This design was run with modified .lib files in place of the original ASAP7 PDK's. Gate delays, capacitances and power were changed (see the excerpt below), so these are not the results of the original ASAP7. The PDK's .lef, .gds and wire RC files are unchanged.

$ cat src/rtl/lifo_fifo_pkg.sv
// Shared types and helpers for the selectable LIFO/FIFO buffer.
package lifo_fifo_pkg;

    typedef enum logic {
        MODE_LIFO = 1'b0,
        MODE_FIFO = 1'b1
    } buf_mode_t;

    // Occupancy after one cycle, given which of push/pop were accepted.
    function automatic int unsigned next_count(
        input int unsigned cnt,
        input logic        push_acc,
        input logic        pop_acc
    );
        case ({push_acc, pop_acc})
            2'b10:   return cnt + 32'd1;
            2'b01:   return cnt - 32'd1;
            default: return cnt;
        endcase
    endfunction

endpackage

$ cat src/rtl/lifo_fifo_ram.sv
// DEPTH x DATA_W register file: one synchronous write port, one asynchronous read port.
module lifo_fifo_ram #(
    parameter int unsigned DATA_W = 8,
    parameter int unsigned DEPTH  = 16,
    parameter int unsigned ADDR_W = $clog2(DEPTH)
) (
    input  logic              clk,
    input  logic              we_i,
    input  logic [ADDR_W-1:0] waddr_i,
    input  logic [DATA_W-1:0] wdata_i,
    input  logic [ADDR_W-1:0] raddr_i,
    output logic [DATA_W-1:0] rdata_o
);

    logic [DATA_W-1:0] mem_q [DEPTH];

    // Read sees the pre-edge contents, so same-address write+read returns old data.
    always_ff @(posedge clk) begin
        if (we_i) begin
            mem_q[waddr_i] <= wdata_i;
        end
    end

    assign rdata_o = mem_q[raddr_i];

endmodule

$ cat src/rtl/lifo_fifo_buffer.sv
// Single-cycle buffer operating as a stack (LIFO) or queue (FIFO), mode latched while empty.
module lifo_fifo_buffer
    import lifo_fifo_pkg::*;
#(
    parameter int unsigned DATA_W = 8,
    parameter int unsigned DEPTH  = 16,
    parameter int unsigned ADDR_W = $clog2(DEPTH)
) (
    input  logic              clk,
    input  logic              rst_n,
    input  logic              mode_i,
    input  logic              clear_i,
    input  logic              push_i,
    input  logic              pop_i,
    input  logic [DATA_W-1:0] din_i,
    output logic [DATA_W-1:0] dout_o,
    output logic              dout_valid_o,
    output logic              full_o,
    output logic              empty_o,
    output logic [ADDR_W:0]   count_o,
    output logic              mode_o,
    output logic              overflow_o,
    output logic              underflow_o
);

    localparam int unsigned   CW       = ADDR_W + 1;
    localparam logic [CW-1:0] FULL_CNT = CW'(DEPTH);

    logic [CW-1:0]     count_q, count_d;
    logic [ADDR_W-1:0] wr_ptr_q, wr_ptr_d;
    logic [ADDR_W-1:0] rd_ptr_q, rd_ptr_d;
    logic [DATA_W-1:0] dout_q, dout_d;
    logic              valid_q, valid_d;
    logic              ovf_q, ovf_d;
    logic              udf_q, udf_d;
    buf_mode_t         mode_q, mode_d;

    logic              full, empty;
    logic              push_acc, pop_acc;
    logic              we;
    logic [ADDR_W-1:0] waddr, raddr, top_idx;
    logic [DATA_W-1:0] rdata;

    assign full     = (count_q == FULL_CNT);
    assign empty    = (count_q == '0);
    assign pop_acc  = pop_i && !empty && !clear_i;
    assign push_acc = push_i && (!full || pop_acc) && !clear_i;
    assign top_idx  = count_q[ADDR_W-1:0] - ADDR_W'(1);
    assign we       = push_acc;

    // LIFO push+pop overwrites the current top instead of growing the stack.
    always_comb begin
        if (mode_q == MODE_LIFO) begin
            raddr = top_idx;
            waddr = pop_acc ? top_idx : count_q[ADDR_W-1:0];
        end else begin
            raddr = rd_ptr_q;
            waddr = wr_ptr_q;
        end
    end

    lifo_fifo_ram #(
        .DATA_W (DATA_W),
        .DEPTH  (DEPTH),
        .ADDR_W (ADDR_W)
    ) u_ram (
        .clk     (clk),
        .we_i    (we),
        .waddr_i (waddr),
        .wdata_i (din_i),
        .raddr_i (raddr),
        .rdata_o (rdata)
    );

    always_comb begin
        count_d  = count_q;
        wr_ptr_d = wr_ptr_q;
        rd_ptr_d = rd_ptr_q;
        dout_d   = dout_q;
        valid_d  = 1'b0;
        ovf_d    = ovf_q;
        udf_d    = udf_q;
        mode_d   = mode_q;

        if (clear_i) begin
            count_d  = '0;
            wr_ptr_d = '0;
            rd_ptr_d = '0;
            ovf_d    = 1'b0;
            udf_d    = 1'b0;
        end else begin
            if (push_i && !push_acc) ovf_d = 1'b1;
            if (pop_i && !pop_acc)   udf_d = 1'b1;
            count_d = CW'(next_count(32'(count_q), push_acc, pop_acc));
            if (mode_q == MODE_FIFO) begin
                if (push_acc) wr_ptr_d = wr_ptr_q + ADDR_W'(1);
                if (pop_acc)  rd_ptr_d = rd_ptr_q + ADDR_W'(1);
            end
            if (pop_acc) begin
                dout_d  = rdata;
                valid_d = 1'b1;
            end
        end

        if (count_d == '0) begin
            mode_d = buf_mode_t'(mode_i);
        end
        // Pointers idle at zero in LIFO so a later switch to FIFO starts clean.
        if (mode_d == MODE_LIFO) begin
            wr_ptr_d = '0;
            rd_ptr_d = '0;
        end
    end

    always_ff @(posedge clk or negedge rst_n) begin
        if (!rst_n) begin
            count_q  <= '0;
            wr_ptr_q <= '0;
            rd_ptr_q <= '0;
            dout_q   <= '0;
            valid_q  <= 1'b0;
            ovf_q    <= 1'b0;
            udf_q    <= 1'b0;
            mode_q   <= MODE_LIFO;
        end else begin
            count_q  <= count_d;
            wr_ptr_q <= wr_ptr_d;
            rd_ptr_q <= rd_ptr_d;
            dout_q   <= dout_d;
            valid_q  <= valid_d;
            ovf_q    <= ovf_d;
            udf_q    <= udf_d;
            mode_q   <= mode_d;
        end
    end

    assign dout_o       = dout_q;
    assign dout_valid_o = valid_q;
    assign full_o       = full;
    assign empty_o      = empty;
    assign count_o      = count_q;
    assign mode_o       = mode_q;
    assign overflow_o   = ovf_q;
    assign underflow_o  = udf_q;

endmodule

$ cat config.mk
export PLATFORM = asap7
export DESIGN_NAME = lifo_fifo_buffer
export DESIGN_NICKNAME = d
export VERILOG_FILES = /design/src/rtl/lifo_fifo_pkg.sv /design/src/rtl/lifo_fifo_ram.sv /design/src/rtl/lifo_fifo_buffer.sv
export SDC_FILE = /design/constraint.sdc
export NUM_CORES = 1
export LEC_CHECK = 0
export ABC_CLOCK_PERIOD_IN_PS = 510
export BUFFER_PORTS_ARGS = -buffer_cell BUFx2_ASAP7_75t_R
export CAP_MARGIN = 20
export CORE_MARGIN = 0.75
export CORE_UTILIZATION = 55
export CORNER = TC
export CTS_CLUSTER_SIZE = 30
export DETAILED_ROUTE_END_ITERATION = 10
export GPL_TIMING_DRIVEN = 1
export PLACE_DENSITY = 0.77
export SLEW_MARGIN = 10
export SYNTH_ARGS = -nofsm -noshare
export SYNTH_HDL_FRONTEND = slang
export SYNTH_HIERARCHICAL = 1
export SYNTH_MINIMUM_KEEP_SIZE = 0
export SYNTH_SLANG_ARGS = --single-unit
export TC_NLDM_LIB_FILES = /design/modified/asap7sc7p5t_AO_RVT_TT_nldm_211120.lib /design/modified/asap7sc7p5t_INVBUF_RVT_TT_nldm_220122.lib /design/modified/asap7sc7p5t_OA_RVT_TT_nldm_211120.lib /design/modified/asap7sc7p5t_SIMPLE_RVT_TT_nldm_211120.lib /design/modified/asap7sc7p5t_SEQ_RVT_TT_nldm_220123.lib
$ cat constraint.sdc
# times in ps, capacitances in fF
create_clock -name clk -period 510 [get_ports clk]
set_input_delay 102 -clock clk [delete_from_list [all_inputs] [get_ports clk]]
set_output_delay 102 -clock clk [all_outputs]
set_load 5 [all_outputs]
$ cat asap7_excerpts/config.mk
# From asap7/config.mk (excerpt)
# A value set with ?= is a default, which the design's own settings replace.
export DONT_USE_CELLS          = *x1p*_ASAP7* *xp*_ASAP7*
export DONT_USE_CELLS          += SDF* ICG*
export MIN_ROUTING_LAYER       ?= M2
export MIN_CLK_ROUTING_LAYER   ?= M4
export MAX_ROUTING_LAYER       ?= M7
$ cat asap7_excerpts/tech.lef
# From asap7/lef/asap7_tech_1x_201209.lef (excerpt)
LAYER M1
  TYPE ROUTING ;
  DIRECTION VERTICAL ;
  PITCH 0.036 ;
  WIDTH 0.018 ;
END M1
LAYER M2
  TYPE ROUTING ;
  DIRECTION HORIZONTAL ;
  WIDTH 0.018 ;
  PITCH 0.045 0.036 ;
END M2
LAYER M3
  TYPE ROUTING ;
  DIRECTION VERTICAL ;
  PITCH 0.036 ;
  WIDTH 0.018 ;
END M3
LAYER M4
  TYPE ROUTING ;
  DIRECTION HORIZONTAL ;
  PITCH 0.048 ;
  WIDTH 0.024 ;
END M4
LAYER M5
  TYPE ROUTING ;
  DIRECTION VERTICAL ;
  PITCH 0.048 ;
  WIDTH 0.024 ;
END M5
LAYER M6
  TYPE ROUTING ;
  DIRECTION HORIZONTAL ;
  PITCH 0.064 ;
  WIDTH 0.032 ;
END M6
LAYER M7
  TYPE ROUTING ;
  DIRECTION VERTICAL ;
  PITCH 0.064 ;
  WIDTH 0.032 ;
  TYPE ROUTING ;
  DIRECTION VERTICAL ;
END M7
# From asap7/lef/asap7sc7p5t_28_R_1x_220121a.lef (excerpt)
SITE asap7sc7p5t
  CLASS CORE ;
  SIZE 0.054 BY 0.270 ;
END asap7sc7p5t
$ cat asap7_excerpts/setRC.tcl
# From asap7/setRC.tcl (excerpt)
# kohm/um and fF/um, for estimates until the routed wires are extracted.
set_layer_rc -layer M2 -resistance 4.62311E-02 -capacitance 1.84542E-01
set_layer_rc -layer M3 -resistance 3.63251E-02 -capacitance 1.53955E-01
set_layer_rc -layer M4 -resistance 2.03083E-02 -capacitance 1.89434E-01
set_layer_rc -layer M5 -resistance 1.93005E-02 -capacitance 1.71593E-01
set_layer_rc -layer M6 -resistance 1.18619E-02 -capacitance 1.76146E-01
set_layer_rc -layer M7 -resistance 1.25311E-02 -capacitance 1.47030E-01
set_wire_rc -signal -resistance 3.23151E-02 -capacitance 1.73323E-01
set_wire_rc -clock -resistance 5.13971E-02 -capacitance 1.44549E-01
$ cat asap7_excerpts/modified/cells.lib
/* modified .lib: these are not the original PDK's values */
/* An excerpt, not the whole library; the values are the modified ones that the flow read. Cells:
   for some kinds of gate, the type with the most instances after synthesis (run 1). Some cells of
   the worst setup path after synthesis (run 1) are included. Delay tables are given for some arcs
   of that path, cut to the rows and columns near its slews and loads. Of an arc's conditions, only
   those that set its delay on the path are kept. Further tables are examples, with their first few
   index points only. All files have the units and conditions of the first. Everything else is left
   out. */
/* /design/modified/asap7sc7p5t_AO_RVT_TT_nldm_211120.lib (modified) */
library (asap7sc7p5t_AO_RVT_TT_nldm_211120) {
  delay_model : table_lookup;
  capacitive_load_unit (1,ff);
  leakage_power_unit : "1pW";
  time_unit : "1ps";
  voltage_unit : "1V";
  input_threshold_pct_fall : 50;
  input_threshold_pct_rise : 50;
  nom_voltage : 0.7;
  output_threshold_pct_fall : 50;
  output_threshold_pct_rise : 50;
  slew_lower_threshold_pct_fall : 10;
  slew_lower_threshold_pct_rise : 10;
  slew_upper_threshold_pct_fall : 90;
  slew_upper_threshold_pct_rise : 90;
  lu_table_template (delay_template_7x7_x1) {
    variable_1 : input_net_transition;
    variable_2 : total_output_net_capacitance;
  }
  cell (AO21x1_ASAP7_75t_R) {
    area : 0.08748;
    leakage_power () {
      value : 158.946;
    }
    pin (Y) {
      direction : output;
      function : "(A1 * A2) + (B)";
      max_capacitance : 46.08;
      timing () {
        related_pin : "A2";
        timing_sense : positive_unate;
        timing_type : combinational;
        cell_fall (delay_template_7x7_x1) {
          index_1 ("20, 40, 80");
          index_2 ("0.72, 1.44, 2.88");
          values ( \
            "20.3046, 22.9248, 27.4641", \
            "24.6002, 27.333, 32.0302", \
            "30.5671, 33.3918, 38.1521" \
          );
        }
      }
    }
    pin (A1) {
      direction : input;
      capacitance : 0.700592;
    }
    pin (A2) {
      direction : input;
      capacitance : 0.718225;
    }
    pin (B) {
      direction : input;
      capacitance : 0.719129;
    }
  }
}
/* /design/modified/asap7sc7p5t_INVBUF_RVT_TT_nldm_220122.lib (modified) */
library (asap7sc7p5t_INVBUF_RVT_TT_nldm_211120) {
  lu_table_template (delay_template_7x7_x1) {
    variable_1 : input_net_transition;
    variable_2 : total_output_net_capacitance;
  }
  cell (BUFx2_ASAP7_75t_R) {
    area : 0.0729;
    leakage_power () {
      value : 287.859;
    }
    pin (Y) {
      direction : output;
      function : "A";
      max_capacitance : 92.16;
    }
    pin (A) {
      direction : input;
      capacitance : 0.657163;
    }
  }
  cell (BUFx6f_ASAP7_75t_R) {
    area : 0.1458;
    pin (Y) {
      direction : output;
      function : "A";
      max_capacitance : 184.32;
      timing () {
        related_pin : "A";
        timing_sense : positive_unate;
        timing_type : combinational;
        cell_fall (delay_template_7x7_x1) {
          index_1 ("10, 20, 40, 80");
          index_2 ("5.76, 11.52, 23.04");
          values ( \
            "22.5279, 26.7851, 34.3804", \
            "26.5312, 30.7888, 38.366", \
            "33.4506, 37.8561, 45.4955", \
            "43.068, 47.6574, 55.4946" \
          );
        }
      }
    }
    pin (A) {
      direction : input;
      capacitance : 1.47953;
    }
  }
  cell (INVx1_ASAP7_75t_R) {
    area : 0.04374;
    leakage_power () {
      value : 71.6223;
    }
    pin (Y) {
      direction : output;
      function : "!A";
      max_capacitance : 46.08;
    }
    pin (A) {
      direction : input;
      capacitance : 0.681921;
    }
  }
  cell (INVx4_ASAP7_75t_R) {
    area : 0.08748;
    pin (Y) {
      direction : output;
      function : "!A";
      max_capacitance : 184.32;
      timing () {
        related_pin : "A";
        timing_sense : negative_unate;
        timing_type : combinational;
        cell_fall (delay_template_7x7_x1) {
          index_1 ("20, 40, 80");
          index_2 ("5.76, 11.52, 23.04");
          values ( \
            "8.88155, 12.4125, 18.8452", \
            "11.8354, 16.5861, 23.7933", \
            "15.6714, 22.2663, 31.8925" \
          );
        }
      }
    }
    pin (A) {
      direction : input;
      capacitance : 2.5701;
    }
  }
}
/* /design/modified/asap7sc7p5t_OA_RVT_TT_nldm_211120.lib (modified) */
library (asap7sc7p5t_OA_RVT_TT_nldm_211120) {
  lu_table_template (delay_template_7x7_x1) {
    variable_1 : input_net_transition;
    variable_2 : total_output_net_capacitance;
  }
  power_lut_template (power_template_7x7_x1) {
    variable_1 : input_transition_time;
    variable_2 : total_output_net_capacitance;
  }
  cell (OA21x2_ASAP7_75t_R) {
    area : 0.10206;
    leakage_power () {
      value : 366.313;
    }
    pin (Y) {
      direction : output;
      function : "(A1 * B) + (A2 * B)";
      max_capacitance : 92.16;
      internal_power () {
        related_pin : "B";
        when : "(!A1 * A2)";
        rise_power (power_template_7x7_x1) {
          index_1 ("5, 10");
          index_2 ("1.44, 2.88");
          values ( \
            "0.166483, 0.174528", \
            "0.162934, 0.170736" \
          );
        }
      }
    }
    pin (A1) {
      direction : input;
      capacitance : 0.610152;
    }
    pin (A2) {
      direction : input;
      capacitance : 0.64338;
    }
    pin (B) {
      direction : input;
      capacitance : 0.629919;
    }
  }
  cell (OAI21x1_ASAP7_75t_R) {
    area : 0.11664;
    pin (Y) {
      direction : output;
      function : "(!A1 * !A2) + (!B)";
      max_capacitance : 46.08;
      timing () {
        related_pin : "A2";
        timing_sense : negative_unate;
        timing_type : combinational;
        cell_rise (delay_template_7x7_x1) {
          index_1 ("10, 20, 40");
          index_2 ("5.76, 11.52, 23.04");
          values ( \
            "30.1128, 51.5097, 94.2241", \
            "32.6882, 54.0524, 96.9139", \
            "37.819, 59.3601, 102.147" \
          );
        }
      }
    }
    pin (A1) {
      direction : input;
      capacitance : 1.22364;
    }
    pin (A2) {
      direction : input;
      capacitance : 1.04775;
    }
    pin (B) {
      direction : input;
      capacitance : 1.37576;
    }
  }
}
/* /design/modified/asap7sc7p5t_SIMPLE_RVT_TT_nldm_211120.lib (modified) */
library (asap7sc7p5t_SIMPLE_RVT_TT_nldm_211120) {
  lu_table_template (delay_template_7x7_x1) {
    variable_1 : input_net_transition;
    variable_2 : total_output_net_capacitance;
  }
  power_lut_template (power_template_7x7_x1) {
    variable_1 : input_transition_time;
    variable_2 : total_output_net_capacitance;
  }
  cell (AND2x2_ASAP7_75t_R) {
    area : 0.08748;
    leakage_power () {
      value : 160.271;
    }
    pin (Y) {
      direction : output;
      function : "(A * B)";
      max_capacitance : 92.16;
    }
    pin (A) {
      direction : input;
      capacitance : 0.589658;
    }
    pin (B) {
      direction : input;
      capacitance : 0.642113;
    }
  }
  cell (AND4x2_ASAP7_75t_R) {
    area : 0.11664;
    pin (Y) {
      direction : output;
      function : "(A * B * C * D)";
      max_capacitance : 92.16;
      timing () {
        related_pin : "C";
        timing_sense : positive_unate;
        timing_type : combinational;
        cell_rise (delay_template_7x7_x1) {
          index_1 ("40, 80");
          index_2 ("1.44, 2.88");
          values ( \
            "33.4447, 37.228", \
            "38.1014, 41.9964" \
          );
        }
      }
    }
    pin (A) {
      direction : input;
      capacitance : 0.724804;
    }
    pin (B) {
      direction : input;
      capacitance : 0.672409;
    }
    pin (C) {
      direction : input;
      capacitance : 0.669393;
    }
    pin (D) {
      direction : input;
      capacitance : 0.690296;
    }
  }
  cell (FAx1_ASAP7_75t_R) {
    area : 0.20412;
    leakage_power () {
      value : 256.749;
    }
    pin (CON) {
      direction : output;
      function : "(!A * !B) + (!A * !CI) + (!B * !CI)";
      max_capacitance : 46.08;
      timing () {
        related_pin : "CI";
        timing_sense : negative_unate;
        timing_type : combinational;
        when : "(A * !B)";
        cell_fall (delay_template_7x7_x1) {
          index_1 ("10, 20");
          index_2 ("1.44, 2.88, 5.76");
          values ( \
            "20.8705, 29.6027, 46.9178", \
            "24.1271, 32.9577, 50.171" \
          );
        }
      }
    }
    pin (SN) {
      direction : output;
      function : "(A * B * !CI) + (A * !B * CI) + (!A * B * CI) + (!A * !B * !CI)";
      max_capacitance : 46.08;
    }
    pin (A) {
      direction : input;
      capacitance : 1.64426;
    }
    pin (B) {
      direction : input;
      capacitance : 1.79704;
    }
    pin (CI) {
      direction : input;
      capacitance : 1.34501;
    }
  }
  cell (NAND2x1_ASAP7_75t_R) {
    area : 0.08748;
    leakage_power () {
      value : 88.4984;
    }
    pin (Y) {
      direction : output;
      function : "(!A) + (!B)";
      max_capacitance : 46.08;
      internal_power () {
        related_pin : "B";
        rise_power (power_template_7x7_x1) {
          index_1 ("5, 10");
          index_2 ("0.72, 1.44");
          values ( \
            "0.35095, 0.36491", \
            "0.337143, 0.348081" \
          );
        }
      }
    }
    pin (A) {
      direction : input;
      capacitance : 0.92087;
    }
    pin (B) {
      direction : input;
      capacitance : 0.921008;
    }
  }
  cell (NAND2x2_ASAP7_75t_R) {
    area : 0.1458;
    pin (Y) {
      direction : output;
      function : "(!A) + (!B)";
      max_capacitance : 92.16;
      timing () {
        related_pin : "B";
        timing_sense : negative_unate;
        timing_type : combinational;
        cell_rise (delay_template_7x7_x1) {
          index_1 ("5, 10, 20, 40");
          index_2 ("2.88, 5.76");
          values ( \
            "12.6849, 19.1637", \
            "14.5468, 20.9524", \
            "18.442, 24.8535", \
            "24.6846, 32.7895" \
          );
        }
      }
    }
    pin (A) {
      direction : input;
      capacitance : 1.78751;
    }
    pin (B) {
      direction : input;
      capacitance : 1.89675;
    }
  }
  cell (NOR2x1_ASAP7_75t_R) {
    area : 0.08748;
    leakage_power () {
      value : 83.7041;
    }
    pin (Y) {
      direction : output;
      function : "(!A * !B)";
      max_capacitance : 46.08;
      timing () {
        related_pin : "A";
        timing_sense : negative_unate;
        timing_type : combinational;
        cell_rise (delay_template_7x7_x1) {
          index_1 ("20, 40");
          index_2 ("0.72, 1.44");
          values ( \
            "8.08626, 10.018", \
            "10.0405, 12.3674" \
          );
        }
      }
    }
    pin (A) {
      direction : input;
      capacitance : 1.27173;
    }
    pin (B) {
      direction : input;
      capacitance : 1.29182;
    }
  }
  cell (OR3x1_ASAP7_75t_R) {
    area : 0.08748;
    pin (Y) {
      direction : output;
      function : "(A) + (B) + (C)";
      max_capacitance : 46.08;
      timing () {
        related_pin : "C";
        timing_sense : positive_unate;
        timing_type : combinational;
        cell_fall (delay_template_7x7_x1) {
          index_1 ("10, 20");
          index_2 ("0.72, 1.44");
          values ( \
            "33.4351, 37.5714", \
            "35.8369, 39.9674" \
          );
        }
      }
    }
    pin (A) {
      direction : input;
      capacitance : 0.798537;
    }
    pin (B) {
      direction : input;
      capacitance : 0.746634;
    }
    pin (C) {
      direction : input;
      capacitance : 0.74702;
    }
  }
  cell (OR5x1_ASAP7_75t_R) {
    area : 0.11664;
    leakage_power () {
      value : 127.525;
    }
    pin (Y) {
      direction : output;
      function : "(A) + (B) + (C) + (D) + (E)";
      max_capacitance : 46.08;
    }
    pin (A) {
      direction : input;
      capacitance : 0.697492;
    }
    pin (B) {
      direction : input;
      capacitance : 0.63405;
    }
    pin (C) {
      direction : input;
      capacitance : 0.631808;
    }
    pin (D) {
      direction : input;
      capacitance : 0.632659;
    }
    pin (E) {
      direction : input;
      capacitance : 0.683024;
    }
  }
  cell (TIEHIx1_ASAP7_75t_R) {
    area : 0.04374;
    leakage_power () {
      value : 1.89396;
    }
    pin (H) {
      direction : output;
      function : "1";
    }
  }
  cell (XNOR2x2_ASAP7_75t_R) {
    area : 0.16038;
    leakage_power () {
      value : 253.095;
    }
    pin (Y) {
      direction : output;
      function : "(A * B) + (!A * !B)";
      max_capacitance : 92.16;
      timing () {
        related_pin : "B";
        timing_sense : negative_unate;
        timing_type : combinational;
        when : "!A";
        cell_rise (delay_template_7x7_x1) {
          index_1 ("20, 40");
          index_2 ("1.44, 2.88");
          values ( \
            "36.3216, 39.9904", \
            "41.8126, 45.478" \
          );
        }
      }
    }
    pin (A) {
      direction : input;
      capacitance : 0.943475;
    }
    pin (B) {
      direction : input;
      capacitance : 0.912138;
    }
  }
}
/* /design/modified/asap7sc7p5t_SEQ_RVT_TT_nldm_220123.lib (modified) */
library (asap7sc7p5t_SEQ_RVT_TT_nldm_220123) {
  lu_table_template (delay_template_7x7) {
    variable_1 : input_net_transition;
    variable_2 : total_output_net_capacitance;
  }
  power_lut_template (passive_power_template_7x1) {
    variable_1 : input_transition_time;
  }
  cell (DFFASRHQNx1_ASAP7_75t_R) {
    area : 0.37908;
    pin (QN) {
      direction : output;
      function : "IQN";
      max_capacitance : 46.08;
      timing () {
        related_pin : "CLK";
        timing_sense : non_unate;
        timing_type : rising_edge;
        cell_fall (delay_template_7x7) {
          index_1 ("5, 10");
          index_2 ("1.44, 2.88");
          values ( \
            "66.2716, 76.6264", \
            "68.238, 78.5978" \
          );
        }
      }
    }
    pin (CLK) {
      direction : input;
      capacitance : 0.509189;
    }
    pin (D) {
      direction : input;
      capacitance : 0.617847;
    }
    pin (RESETN) {
      direction : input;
      capacitance : 0.813769;
    }
    pin (SETN) {
      direction : input;
      capacitance : 1.1874;
    }
    ff (IQN,IQNN) {
      clear : "!SETN";
      clocked_on : "CLK";
      next_state : "!D";
      preset : "!RESETN";
    }
  }
  cell (DFFHQNx1_ASAP7_75t_R) {
    area : 0.2916;
    leakage_power () {
      value : 367.579;
    }
    pin (QN) {
      direction : output;
      function : "IQN";
      max_capacitance : 46.08;
    }
    pin (CLK) {
      direction : input;
      capacitance : 0.52221;
      internal_power () {
        when : "(!D * !QN)";
        fall_power (passive_power_template_7x1) {
          index_1 ("5, 10, 20");
          values ( \
            "0.832064, 0.827087, 0.818534" \
          );
        }
      }
    }
    pin (D) {
      direction : input;
      capacitance : 0.614704;
    }
    ff (IQN,IQNN) {
      clocked_on : "CLK";
      next_state : "!D";
    }
  }
}
The following results are with the modified .lib, not the original.
# Word-level counts from Yosys, hierarchy flattened

Memories as Yosys holds them, arrays and structs flattened. A register that Yosys moved wholly into a read port is not among the register bits.
Cells that the tools add are included.

Register bits: 17
RAM bits: 128
Bits of input ports: 14
Output and inout port bits: 19
Logic and storage cells: 62
Memories kept: 1

Add/sub/neg operators: 5
Equality and inequality tests: 6
Muxes and demuxes: 22
Bitwise operators: 1
Reductions and logical operators: 20

Memory list:

| name        | depth | bits a word | read ports | clocked after Yosys merged registers in | wr ports | RTL line            | text |
|---|---|---|---|---|---|---|---|
| u_ram.mem_q | 16    | 8           | 1          | 1                                       | 1        | lifo_fifo_ram.sv:15 | `logic [DATA_W-1:0] mem_q [DEPTH];` |

Operators by type and width:

| operator                                          | number |
|---|---|
| two-way mux 4 bit                                 | 11 |
| logical NOT 5 bit                                 | 2 |
| case mux 5 bit (2 select lines)                   | 1 |
| two-way mux 1 bit                                 | 9 |
| adder 4 x 1 -> 4 bit (second input constant)      | 2 |
| logical AND 1 bit                                 | 6 |
| logical NOT 1 bit                                 | 6 |
| != test 3 x 2 -> 1 bit (second input constant)    | 2 |
| AND reduction 2 bit                               | 3 |
| adder 5 x 1 -> 5 bit (second input constant)      | 1 |
| == test 5 bit (second input constant)             | 1 |
| two-way mux 5 bit                                 | 1 |
| subtractor 5 x 1 -> 5 bit (second input constant) | 1 |
| nonzero test 2 bit                                | 2 |
| subtractor 4 x 1 -> 4 bit (second input constant) | 1 |
| != test 3 bit (second input constant)             | 1 |
| == test 2 x 1 -> 1 bit (second input constant)    | 1 |
| == test 2 bit (second input constant)             | 1 |
| logical OR 1 bit                                  | 1 |
| NOT 1 bit                                         | 1 |

# Longest topological paths before layout

Gate-level depths: netlist (run 1).

Word-level depth: 14
Depth in mapped cells: 18
Depth with buffers taken out: 13

# Modules after synthesis

Netlist (run 1), hierarchy kept.

By module, submodules not included:

| module           | instances | cells each | area each (um^2) | sequential area each (um^2) |
|---|---|---|---|---|
| lifo_fifo_ram    | 1         | 687        | 88.938           | 37.325 |
| lifo_fifo_buffer | 1         | 179        | 24.276           | 9.477 |

# Worst setup path after synthesis (run 1)

No wires, ideal clock.

Path type: register -> register
Start point: register count_q[2] (netlist: count_o[2])
End point: register rd_ptr_q[0]
Library setup time: 22.6 ps
Arrival time: 519.4 ps
Required time: 487.4 ps
Slack: -32.0 ps
Cell stages (with the launch flop): 16
Buffers on the path: 3
Clock period less this slack: 542.0 ps
Path through: DFFASRHQNx1 BUFx6f AND4x2 NAND2x2 INVx4 OR3x1 BUFx3 BUFx2 NOR2x1 FAx1 OR5x1 XNOR2x2 AOI211x1 AO21x1 OAI21x1 AND4x2

Cells in the longest elaborated chain, start to end: 14
Elaborated cells on any way between the ends: 21
Those cells by class: add/sub (2); eq/ne (5); mux (4); reduce/logical (10)

Ends and longest elaborated chain:

| what                                                              | RTL line                | text |
|---|---|---|
| start, declared                                                   | lifo_fifo_buffer.sv:29  | `logic [CW-1:0] count_q, count_d;` |
| start signal, assigned                                            | lifo_fifo_buffer.sv:126 | `count_q <= count_d;` |
| logical NOT 5 bit *                                               | lifo_fifo_buffer.sv:45  | `assign empty = (count_q == '0);` |
| named net empty_o                                                 | lifo_fifo_buffer.sv:19  | `output logic empty_o,` |
| logical NOT 1 bit *                                               | lifo_fifo_buffer.sv:46  | `assign pop_acc = pop_i && !empty && !clear_i;` |
| logical AND 1 bit * (2 in series)                                 | lifo_fifo_buffer.sv:46  |  |
| logical OR 1 bit                                                  | lifo_fifo_buffer.sv:47  | `assign push_acc = push_i && (!full \|\| pop_acc) && !clear_i;` |
| logical AND 1 bit (2 in series)                                   | lifo_fifo_buffer.sv:47  |  |
| == test 2 x 1 -> 1 bit or == test 2 bit (tied branches)           | lifo_fifo_pkg.sv:15     | `case ({push_acc, pop_acc})` |
| case mux 5 bit (2 select lines)                                   | lifo_fifo_pkg.sv:15     |  |
| two-way mux 5 bit                                                 | lifo_fifo_buffer.sv:85  | `if (clear_i) begin` |
| logical NOT 5 bit                                                 | lifo_fifo_buffer.sv:105 | `if (count_d == '0) begin` |
| two-way mux 1 bit                                                 | lifo_fifo_buffer.sv:105 |  |
| != test 3 x 2 -> 1 bit (no line) or != test 3 bit (tied branches) | n/a                     |  |
| AND reduction 2 bit (no line)                                     | n/a                     |  |
| end signal, assigned                                              | lifo_fifo_buffer.sv:128 | `rd_ptr_q <= rd_ptr_d;` |
| end, declared                                                     | lifo_fifo_buffer.sv:31  | `logic [ADDR_W-1:0] rd_ptr_q, rd_ptr_d;` |

The timed path passes the listed nets; every way through them passes the cells marked *.
A chain may end at the register's enable or synchronous reset.

# Worst setup path in the final report (run 1)

Start point: register count_q[3] (netlist: count_o[3])
End point: memory u_ram.mem_q[14][0]

Elaborated cells on any way between the ends: 14
Those cells by class: add/sub (1); eq/ne (1); mux (4); reduce/logical (8)

RTL lines:

| what                            | RTL line               | text |
|---|---|---|
| logical NOT 5 bit               | lifo_fifo_buffer.sv:45 |  |
| logical NOT 1 bit               | lifo_fifo_buffer.sv:46 |  |
| logical AND 1 bit (2 in series) | lifo_fifo_buffer.sv:46 |  |
| two-way mux 4 bit               | lifo_fifo_buffer.sv:55 | `waddr = pop_acc ? top_idx : count_q[ADDR_W-1:0];` |
| two-way mux 4 bit               | lifo_fifo_buffer.sv:53 | `if (mode_q == MODE_LIFO) begin` |
| named net waddr[2]              | lifo_fifo_buffer.sv:41 | `logic [ADDR_W-1:0] waddr, raddr, top_idx;` |
| end, declared                   | lifo_fifo_ram.sv:15    |  |

The timed path passes the listed nets, and every way through them passes these cells.

# Cells and area after synthesis (run 1), for the excerpt's cell types

Instances and area:

| cell                          | number | area of all instances (um^2) |
|---|---|---|
| NAND2x1                       | 168    | 14.697 |
| DFFHQNx1                      | 128    | 37.325 |
| OA21x2                        | 103    | 10.512 |
| INVx1                         | 91     | 3.980 |
| AO21x1                        | 50     | 4.374 |
| NOR2x1                        | 41     | 3.587 |
| BUFx2                         | 28     | 2.041 |
| DFFASRHQNx1                   | 25     | 9.477 |
| AND2x2                        | 24     | 2.100 |
| BUFx6f                        | 16     | 2.333 |
| OR5x1                         | 9      | 1.050 |
| XNOR2x2                       | 8      | 1.283 |
| AND4x2                        | 8      | 0.933 |
| OR3x1                         | 6      | 0.525 |
| OAI21x1                       | 4      | 0.467 |
| NAND2x2                       | 3      | 0.437 |
| FAx1                          | 1      | 0.204 |
| INVx4                         | 1      | 0.087 |
| TIEHIx1                       | 1      | 0.044 |
| types not in the excerpt (19) | 151    | 17.758 |
| total                         | 866    | 113.214 |

# Cell delays on the worst setup path before layout (run 1)

No wires, ideal clock.

Path type: register -> register
Clock arrival at the launching flip-flop: 0.0 ps

Arcs:

| cell        | timing arc | edge in and out | input transition (ps) | fanout | load capacitance (fF) | cell delay (ps) |
|---|---|---|---|---|---|---|
| DFFASRHQNx1 | CLK to QN  | rise to fall    | 0.0                   | 1      | 1.48                  | 64.6 |
| BUFx6f      | A to Y     | fall to fall    | 32.0                  | 9      | 7.77                  | 32.2 |
| AND4x2      | D to Y     | fall to fall    | 16.0                  | 6      | 5.88                  | 24.7 |
| NAND2x2     | B to Y     | fall to rise    | 19.2                  | 2      | 3.59                  | 19.7 |
| INVx4       | A to Y     | rise to fall    | 37.7                  | 5      | 8.26                  | 13.5 |
| OR3x1       | C to Y     | fall to fall    | 15.2                  | 1      | 0.77                  | 35.0 |
| BUFx3       | A to Y     | fall to fall    | 14.2                  | 10     | 8.00                  | 32.1 |
| BUFx2       | A to Y     | fall to fall    | 25.3                  | 10     | 7.33                  | 41.2 |
| NOR2x1      | A to Y     | fall to rise    | 32.7                  | 1      | 1.34                  | 11.2 |
| FAx1        | CI to CON  | rise to fall    | 14.0                  | 4      | 3.10                  | 32.3 |
| OR5x1       | C to Y     | fall to fall    | 58.4                  | 2      | 1.47                  | 66.4 |
| XNOR2x2     | B to Y     | fall to rise    | 25.7                  | 1      | 1.12                  | 37.1 |
| AOI211x1    | A2 to Y    | rise to fall    | 13.7                  | 2      | 1.36                  | 18.5 |
| AO21x1      | A2 to Y    | fall to fall    | 26.0                  | 2      | 1.83                  | 25.5 |
| OAI21x1     | A2 to Y    | fall to rise    | 14.9                  | 9      | 6.00                  | 32.3 |
| AND4x2      | C to Y     | rise to rise    | 56.2                  | 1      | 0.62                  | 33.1 |

Arrival time: 519.4 ps
Required time: 487.4 ps
Slack: -32.0 ps

The following results are with the modified .lib, not the original.
==> results.md, run 1 <==
* M3 wire len at 924 um
* Worst Max-Slew Pin Slew at ~150 ps
* Vias in the first global route at 6579
* M2 Routed Length at 893 um
* Post-synth top flop: DFFHQNx1
* Root buf cell: BUFx4
* CTS resizes at 0
* Tot Pwr at about 2200 uW
* M4 wire length at 151 um
* Pins Over Slew Limit at 0
* DR DRC count at 0
* Status: completed
* Slew headroom at a little over half
* Pre-CTS setup slack at 13.22 ps
* Vias per cell at 7.138
* Leak pwr at 0.1776 uW
* Post-CTS Setup Inserts at 0
* Global-route wire length before repair at ~3.2 mm
* Commonest cells after routing, fill and taps aside: NAND2x1, DFFHQNx1, OA21x2
* Total CTS buffers at 17
* Synth cell types at 38
* Hold buffers post-CTS at 0
* H-tree depth at 4
* 1st-iter DRT viols at 217
* DP Area at 116.1 sq um
* Fin crit period at 491.8 ps
* Core area at around 200 sq um
* Crit-path max FO at 16
* CTS tree: done
* P&R area growth vs syn at 7.366%
* Leading cell type in the layout, fill and taps excluded: NAND2x1
* Startpoint Class: register
* Critical path class: reg -> reg
* Vias at 7302
* Register area share after synthesis at around two fifths
* Max_cap viols at 0
* Total grt overflow at 0
* Synthesized area at 113.2 sq um
* Final Skew at 6.718 ps
* Global Route Usage Sum at under 10%
* IO buf count at 32
* Hold Fails Final Rpt at 0
* Total Nets Final at 921
* CTS Sinks at roughly 150
* RSZ-0062 raised after global routing: false
* Worst Hold Class: in -> async
* Final instance area at 121.6 sq um
* ANT nets after route at 0
* Max clock buf depth at 2
* Initial Util at 56.35%
* Reg clk slew, reported paths at 19 ps
* Crit end category: register
* GP Congestion at about 0.58
* Share of cells above drive strength 1 at 38.08%
* Top Ports at 33
* Critical path data required time at 598 ps
* DRT Pass-1 Iters at 3
* FMAX at slightly above 2000 MHz
* Final WL at 1.997 mm
* Mapped Cells at 866
* Register bit count reported by yosys at 153
* Final Core Density at 60.50%
* Synthesis Warnings at 33
* Die height at between 15 and 20 um
* FFs w/ async S/R, synth at 16.34%
* Die area at 251.1 sq um
* Post-DP HPWL at between 1 and 1.5 mm
* Crit path DAT at about 580 ps
* Final worst path period share at 96.43%
* Die width at 15.85 um
* Setup violations, final at 0
* Largest net degree at the start of global routing at 40
* Ant. Diodes at 0
* Clock Latency Late Sink at 106 ps
* Routed len/inst at 1.952 um
* # rows at 52
* Mean area per synthesized cell at 0.1307 sq um
* VDD IR max at 5.439 mV
* Cell Pwr Density at 17810 mW/mm^2
* Post-Route Setup TNS at 0 ps
* Final critical-path setup slack at 18.19 ps
cell families (layout without fill, tap and decap cells):
kind of cell	count (synthesis)	after routing	synth area share, %
compound gates	247	247	23.53
xor+xnor	13	13	1.842
fa+ha+maj	1	1	0.1803
flops	153	153	41.34
buf+inv	163	192	9.929
simple gates	288	288	23.14
other cells	1	25	0.03863
power breakdown:
group / internal [uW] / switching, uW
Sequential: 755 / 69.2
Combinational: 470 / 395
Clock: 320 / 155
per-layer routing:
layer  up-vias  track usage (%)  part of all wire (%)
M7           -                0                     0
M6           0                0                     0
M5           0            2.309                   1.4
M4          30            2.633                   7.6
M3         313            18.60                    46
M2        4017            25.27                    45
M1        2942                -                     -
sequential cells by signal, summed over array words and instances (netlist names):
| register | cells |
|---|---|
| u_ram/mem_q | 128 |
| dout_o | 8 |
| count_o | 5 |
| rd_ptr_q | 4 |
| wr_ptr_q | 4 |
| dout_valid_o | 1 |
| mode_o | 1 |
| overflow_o | 1 |
| underflow_o | 1 |
critical path: stages, from the launching register on:
cell	delay, ps
DFFASRHQNx1	73
AND4x2	24
NAND2x2	17
INVx4	9
OR3x1	69
INVx1	26
AO21x1	20
AND3x1	21
AO21x1	45
NAND2x2	22
OR4x2	88
NAND2x1	26
OA21x2	24
synthesized netlist by cell type (5+ instances only):
master	n	area share [%]
AND2x2	24	1.9
AND3x1	12	0.93
AND4x2	8	0.82
AO21x1	50	3.9
BUFx2	28	1.8
BUFx3	19	1.5
BUFx6f	16	2.1
DFFASRHQNx1	25	8.4
DFFHQNx1	128	33
INVx1	91	3.5
NAND2x1	168	13
NOR2x1	41	3.2
OA211x2	65	6.7
OA21x2	103	9.3
OA33x2	16	2.1
OR2x2	7	0.54
OR3x1	6	0.46
OR4x2	5	0.52
OR5x1	9	0.93
XNOR2x2	8	1.1
XOR2x2	5	0.71
metrics by stage:
step | hold WS [ps] | cells
2_1_floorplan | 70.46 | 890
3_3_place_gp | 72.12 | 991
3_5_place_dp | 72.18 | 991
4_1_cts | 10.74 | 1023
5_1_grt | 6.257 | 1023
6_report | 10.76 | 1023
area by class of cell:
| type | count | area [sq um] |
|---|---|---|
| multi-input combinational | 549 | 55.19 |
| tie | 25 | 1.094 |
| clock buffer | 25 | 4.811 |
| tap | 104 | 3.033 |
| timing repair buffer | 64 | 5.715 |
| fill | 1097 | 79.36 |
| clock inverter | 7 | 0.6124 |
| inverter | 96 | 4.301 |
| sequential | 153 | 46.80 |
worst paths after layout:
| check | start | to | cells after the start | slack [ps] |
|---|---|---|---|---|
| max | count_o[3]$_DFF_PN0_ | u_ram/mem_q[14][0]$_DFFE_PP_ | 12 | 18 |
| min | rst_n | rd_ptr_q[2]$_DFFE_PN0P_ | 1 | 11 |
| max reg2reg | count_o[3]$_DFF_PN0_ | u_ram/mem_q[14][0]$_DFFE_PP_ | 12 | 18 |
| min reg2reg | u_ram/mem_q[10][6]$_DFFE_PP_ | u_ram/mem_q[10][6]$_DFFE_PP_ | 2 | 73 |
| max in group asynchronous | rst_n | dout_o[6]$_DFFE_PN0P_ | 1 | 455 |
| min in group clk | push_i | overflow_o$_DFFE_PN0P_ | 3 | 42 |
No activity file was read; power rests on OpenSTA's default activity.
==> inputs of run 2 (changes only) <==
- MAX_ROUTING_LAYER: default -> M5
The following results are with the modified .lib, not the original.
==> results.md, run 2 (synthesized netlist as in run 1, its figures left out) <==
* Global Route Usage Sum at 12.81% (was 9.943%)
* VDD IR max at 5.569 mV (was 5.439 mV)
* Max reg flops at 128 (unchanged)
* Worst hold margin at 11.64 ps (was 10.76 ps)
* Die width at 15.85 um (unchanged)
* Die height at 15.85 um (unchanged)
* Crit path DAT at 581 ps (was 580 ps)
* Initial Util at 56.35% (unchanged)
* Commonest cells after routing, fill and taps aside: NAND2x1, DFFHQNx1, OA21x2 (unchanged)
* Reg clk slew, reported paths at 20 ps (was 19 ps)
* Core area at 200.9 sq um (unchanged)
* Top Ports at 33 (unchanged)
* Max_cap viols at 0 (unchanged)
* Sw Pwr at 634.9 uW (was 619.3 uW)
* RSZ-0062 raised after global routing: false (unchanged)
* # rows at 52 (unchanged)
* Pint at 1479 uW (was 1546 uW)
* Pre-CTS setup slack at 8.056 ps (was 13.22 ps)
* Vias in the first global route at 6537 (was 6579)
* DRT Pass-1 Iters at 4 (was 3)
* Vias per cell at 7.146 (was 7.138)
* Global-route wire length before repair at 3.177 mm (was 3.207 mm)
* IO buf count at 32 (unchanged)
* Max clock buf depth at 2 (unchanged)
* Pins Over Slew Limit at 0 (unchanged)
* Flop pwr share at 39.0% (was 38.1%)
* Total CTS buffers at 17 (unchanged)
* P&R area growth vs syn at 7.482% (was 7.366%)
* Fin crit period at 492.1 ps (was 491.8 ps)
* Critical path, cell by cell: AND4x2 > NAND2x2 > INVx4 > OR3x2 > BUFx3 > NOR2x1 > XNOR2x2 > AO21x1 > OR4x2 > NAND2x1 > OA21x2 (was AND4x2 > NAND2x2 > INVx4 > OR3x1 > INVx1 > AO21x1 > AND3x1 > AO21x1 > NAND2x2 > OR4x2 > NAND2x1 > OA21x2)
* Clock Latency Late Sink at 106 ps (about the same)
* Post-DP HPWL at 1.332 mm (was 1.351 mm)
* CTS tree: done (unchanged)
* ANT nets after route at 0 (unchanged)
* Status: completed (unchanged)
* Root buf cell: BUFx4 (unchanged)
* Startpoint Class: register (unchanged)
* Vias at 7318 (was 7302)
* GP Congestion at 0.6481 (was 0.5753)
* FF+latch area at 46.80 sq um (unchanged)
* Multi-input logic area at 55.20 sq um (was 55.19 sq um)
* Hold Fails Final Rpt at 0 (unchanged)
* Total Nets Final at 922 (was 921)
* Top reg by flops: u_ram/mem_q (unchanged)
* Final WL at 1.964 mm (was 1.997 mm)
* H-tree depth at 4 (unchanged)
* Inst Count DP at 991 (unchanged)
* Final Non-Filler Cells at 1024 (was 1023)
* Hold buffers post-CTS at 0 (unchanged)
* Worst Max-Slew Pin Slew at 149.1 ps (was 153.5 ps)
* Final worst path period share at 96.48% (was 96.43%)
* Critical path's slowest cell: OR4x2 (unchanged)
* Largest net degree at the start of global routing at 40 (unchanged)
* Critical path class: reg -> reg (unchanged)
* Die area at 251.1 sq um (unchanged)
* Clk pwr share at 20.0% (was 22.0%)
* Crit-path max FO at 16 (unchanged)
* Cell Pwr Density at 17370 mW/mm^2 (was 17810 mW/mm^2)
* Final Skew at 7.446 ps (was 6.718 ps)
* 1st-iter DRT viols at 207 (was 217)
* Final critical-path setup slack at 17.93 ps (was 18.19 ps)
* Critical path data required time at 599 ps (was 598 ps)
* Max stage delay on crit path at 98 ps (was 88 ps)
* DR DRC count at 0 (unchanged)
* M4 wire length at 143 um (was 151 um)
* CTS Sinks at 153 (unchanged)
* Routed len/inst at 1.918 um (was 1.952 um)
* Share of cells above drive strength 1 at 38.26% (was 38.08%)
* M3 wire len at 898 um (was 924 um)
* Slew headroom at 53.42% (was 52.04%)
* Setup violations, final at 0 (unchanged)
* Leak pwr at 0.1762 uW (was 0.1776 uW)
* Total grt overflow at 0 (unchanged)
* FMAX at 2032 MHz (was 2033 MHz)
* Leading cell type in the layout, fill and taps excluded: NAND2x1 (unchanged)
* Number of fill cells in the layout at 1008 (was 1097)
* Comb power frac at 41.0% (was 39.9%)
* Net Sw Frac at 30.03% (was 28.60%)
* Crit end category: register (unchanged)
* Worst Hold Class: in -> async (unchanged)
* Ant. Diodes at 0 (unchanged)
* M2 Routed Length at 893 um (unchanged)
## run 2: routing by layer
| metal | vias to the layer above | share of wire, % | global-route usage, % |
|---|---|---|---|
| M7 | - | 0 | - |
| M6 | 0 | 0 | - |
| M5 | 0 | 1.4 | 2.176 |
| M4 | 35 | 7.3 | 2.218 |
| M3 | 324 | 46 | 18.11 |
| M2 | 4015 | 45 | 25.74 |
| M1 | 2944 | - | - |
## run 2: final timing paths
kind	startpoint	endpoint	slack [ps]	cells past startpoint
hold reg to reg	u_ram/mem_q[10][7]$_DFFE_PP_	u_ram/mem_q[10][7]$_DFFE_PP_	72	2
setup reg to reg	count_o[1]$_DFF_PN0_	u_ram/mem_q[5][5]$_DFFE_PP_	18	11
max in group asynchronous	rst_n	dout_o[5]$_DFFE_PN0P_	457	1
setup / recovery	count_o[1]$_DFF_PN0_	u_ram/mem_q[5][5]$_DFFE_PP_	18	11
min in group clk	push_i	overflow_o$_DFFE_PN0P_	40	3
hold / removal	rst_n	rd_ptr_q[2]$_DFFE_PN0P_	12	1
## run 2: critical path: cells and delay by family, from the launching register on
kind	cells	cell delay [ps]
AO/OA/AOI/OAI	2	70
flip-flops	1	75
buffers and inverters	2	46
XOR/XNOR	1	39
AND/OR/NAND/NOR	6	234
## run 2: power groups by stage
stage	Clock (uW)	Sequential, uW	Combinational, uW
final	424	824	866
after detailed placement	0	845	859
after CTS	426	825	863
after floorplan	0	839	792
after global routing	437	829	901
after global placement	0	845	857
## run 2: through the flow
step	TNS (ps)	instance area (sq um)	power, uW	utilization (%)
after global routing	0	121.7	2167	60.57
after floorplan	-78.55	114.7	1632	-
after detailed placement	0	116.1	1705	57.80
after global placement	0	116.1	1702	57.80
final	0	121.7	2114	60.57
after CTS	0	121.5	2113	60.49
## run 2: area by class of cell
cell class | instances | share of cell area (%)
Clock inverter | 14 | 1.498
Inverter | 96 | 3.535
Tie cell | 25 | 0.8986
Sequential cell | 153 | 38.46
Clock buffer | 18 | 2.936
Tap cell | 104 | 2.492
Timing Repair Buffer | 65 | 4.817
Multi-Input combinational cell | 549 | 45.36
## run 2: repair_timing
| item | 4_1_cts | 5_1_grt |
|---|---|---|
| resized for setup | 0 | 1 |
| setup buffers | 0 | 1 |
| hold endpoints to repair | 0 | 0 |
| endpoints found under the setup margin | 0 | 15 |
==> inputs of run 3 (changes only) <==
- CORE_UTILIZATION: 55 -> 32
- PLACE_DENSITY: 0.77 -> default
- SLEW_MARGIN: 10 -> default
The following results are with the modified .lib, not the original.
==> results.md, run 3 (synthesized netlist as in run 1, its figures left out) <==
* DRT Pass-1 Iters at 4 (unchanged)
* IO buf count at 32 (unchanged)
* Crit path depth at 12 (was 11)
* Ant. Diodes at 0 (unchanged)
* Worst Max-Slew Pin Slew at 158.7 ps (was 149.1 ps)
* Pins Over Slew Limit at 0 (unchanged)
* Commonest cells after routing, fill and taps aside: NAND2x1, DFFHQNx1, OA21x2 (unchanged)
* Max clock buf depth at 2 (unchanged)
* Top reg by flops: u_ram/mem_q (unchanged)
* Slew headroom at 50.40% (was 53.42%)
* CP top delay family: simple AND/OR/NAND/NOR gates (unchanged)
* Final Non-Filler Cells at 1053 (was 1024)
* DR DRC count at 0 (unchanged)
* Global Route Usage Sum at 8.686% (was 12.81%)
* Startpoint Class: register (unchanged)
* Critical path class: reg -> reg (unchanged)
* Crit end category: register (unchanged)
* RSZ-0062 raised after global routing: false (unchanged)
* Clock Latency Late Sink at 107 ps (was 106 ps)
* Status: completed (unchanged)
* Top Ports at 33 (unchanged)
* WP buf/inv at 2 (unchanged)
* CTS Sinks at 153 (unchanged)
* Initial Util at 32.34% (was 56.35%)
* Worst Reg2Reg Path Length in Cells at 12 (was 11)
* ANT nets after route at 0 (unchanged)
* FMAX at 2025 MHz (was 2032 MHz)
* VDD IR max at 3.833 mV (was 5.569 mV)
* Final Skew at 7.709 ps (was 7.446 ps)
* Final WL at 2.228 mm (was 1.964 mm)
* Tot Pwr at 2118 uW (was 2114 uW)
* Critical path data required time at 599 ps (about the same)
* Share of cells above drive strength 1 at 37.92% (was 38.26%)
* Total Nets Final at 918 (was 922)
* CTS tree: done (unchanged)
* Post-CTS Setup Inserts at 0 (unchanged)
* FF+latch area at 46.80 sq um (unchanged)
* Total CTS buffers at 17 (unchanged)
* Die area at 412.5 sq um (was 251.1 sq um)
* 1st-iter DRT viols at 149 (was 207)
* Cell Pwr Density at 17360 mW/mm^2 (was 17370 mW/mm^2)
* Routed len/inst at 2.116 um (was 1.918 um)
* Vias per cell at 6.978 (was 7.146)
* Die width at 20.31 um (was 15.85 um)
* Crit path DAT at 583 ps (was 581 ps)
* Largest net degree at the start of global routing at 49 (was 40)
* Max reg flops at 128 (unchanged)
* Root buf cell: BUFx4 (unchanged)
* GP Congestion at 0.6103 (was 0.6481)
* Vias in the first global route at 6502 (was 6537)
* Global-route wire length before repair at 3.445 mm (was 3.177 mm)
* Critical path's slowest cell: OR4x2 (unchanged)
* # rows at 69 (was 52)
* Leading cell type in the layout, fill and taps excluded: NAND2x1 (unchanged)
* H-tree depth at 4 (unchanged)
* Post-DP HPWL at 1.431 mm (was 1.332 mm)
* Number of fill cells in the layout at 1628 (was 1008)
* Max_cap viols at 0 (unchanged)
* Inst Count DP at 1022 (was 991)
* Critical path, cell by cell: AND4x2 > NAND2x2 > INVx4 > OR3x2 > INVx1 > AO21x1 > AND3x1 > AO21x1 > NAND2x2 > OR4x2 > NAND2x1 > OA21x2 (was AND4x2 > NAND2x2 > INVx4 > OR3x2 > BUFx3 > NOR2x1 > XNOR2x2 > AO21x1 > OR4x2 > NAND2x1 > OA21x2)
* Core area at 350.1 sq um (was 200.9 sq um)
* Hold Fails Final Rpt at 0 (unchanged)
* Setup violations, final at 0 (unchanged)
* Worst Hold Class: in -> async (unchanged)
* Leak pwr at 0.1732 uW (was 0.1762 uW)
* Reg clk slew, reported paths at 20 ps (about the same)
* Final worst path period share at 96.84% (was 96.48%)
* P&R area growth vs syn at 7.765% (was 7.482%)
* Total grt overflow at 0 (unchanged)
* Crit-path max FO at 16 (unchanged)
* Multi-input logic area at 55.20 sq um (unchanged)
* Fin crit period at 493.9 ps (was 492.1 ps)
* Vias at 7348 (was 7318)
* Max stage delay on crit path at 90 ps (was 98 ps)
* Die height at 20.31 um (was 15.85 um)
## run 3: cell count changes in the layout (fill, tap and decap cells not counted)
cell,before,now
BUFx2,32,33
BUFx10,17,16
BUFx6f,11,7
INVx6,3,1
INVx3,2,1
BUFx8,0,2
## run 3: timing repair
item                       in CTS  in global routing
gates resized for setup         0                  1
hold buffers                    0                  0
setup endpoints to repair       0                 67
## run 3: stage by stage
stage	setup TNS (ps)	instance area [sq um]	util (%)	hold slack, ps	setup slack, ps
final	0	122.0	34.85	10.47	16.11
after global routing	0	122.0	34.85	8.393	1.229
after CTS	0	122.0	34.85	10.29	3.026
after detailed placement	0	116.7	33.33	72.07	8.011
after global placement	0	116.7	33.33	72.06	10.00
after floorplan	-78.55	114.7	-	70.46	-9.358
## run 3: area by class of cell
cell class	instances	share of cell area, %
Multi-Input combinational cell	549	45.24
Sequential cell	153	38.36
Timing Repair Buffer	61	4.326
Inverter	96	3.525
Tap cell	138	3.298
Clock buffer	20	3.107
Clock inverter	11	1.243
Tie cell	25	0.8963
## run 3: where the power goes
| part | internal [uW] | switching (uW) | leakage (uW) |
|---|---|---|---|
| logic | 465 | 404 | 0.109 |
| clock network | 261 | 166 | 0.0136 |
| registers | 755 | 68.3 | 0.0508 |
## run 3: path summary, 6_finish.rpt
| check | start | end | slack (ps) |
|---|---|---|---|
| min in group clk | push_i | overflow_o$_DFFE_PN0P_ | 39 |
| setup reg to reg | count_o[1]$_DFF_PN0_ | u_ram/mem_q[14][6]$_DFFE_PP_ | 16 |
| max in group asynchronous | rst_n | dout_o[0]$_DFFE_PN0P_ | 454 |
| hold reg to reg | u_ram/mem_q[8][6]$_DFFE_PP_ | u_ram/mem_q[8][6]$_DFFE_PP_ | 72 |
| setup / recovery | count_o[1]$_DFF_PN0_ | u_ram/mem_q[14][6]$_DFFE_PP_ | 16 |
| hold / removal | rst_n | underflow_o$_DFFE_PN0P_ | 10 |
## run 3: per-layer routing
layer	GRT usage [%]	wire length, um	up-vias
M7	-	0	-
M1	-	-	2935
M5	1.275	22	0
M6	-	0	0
M4	1.700	144	22
M3	12.21	1021	277
M2	17.50	1040	4114
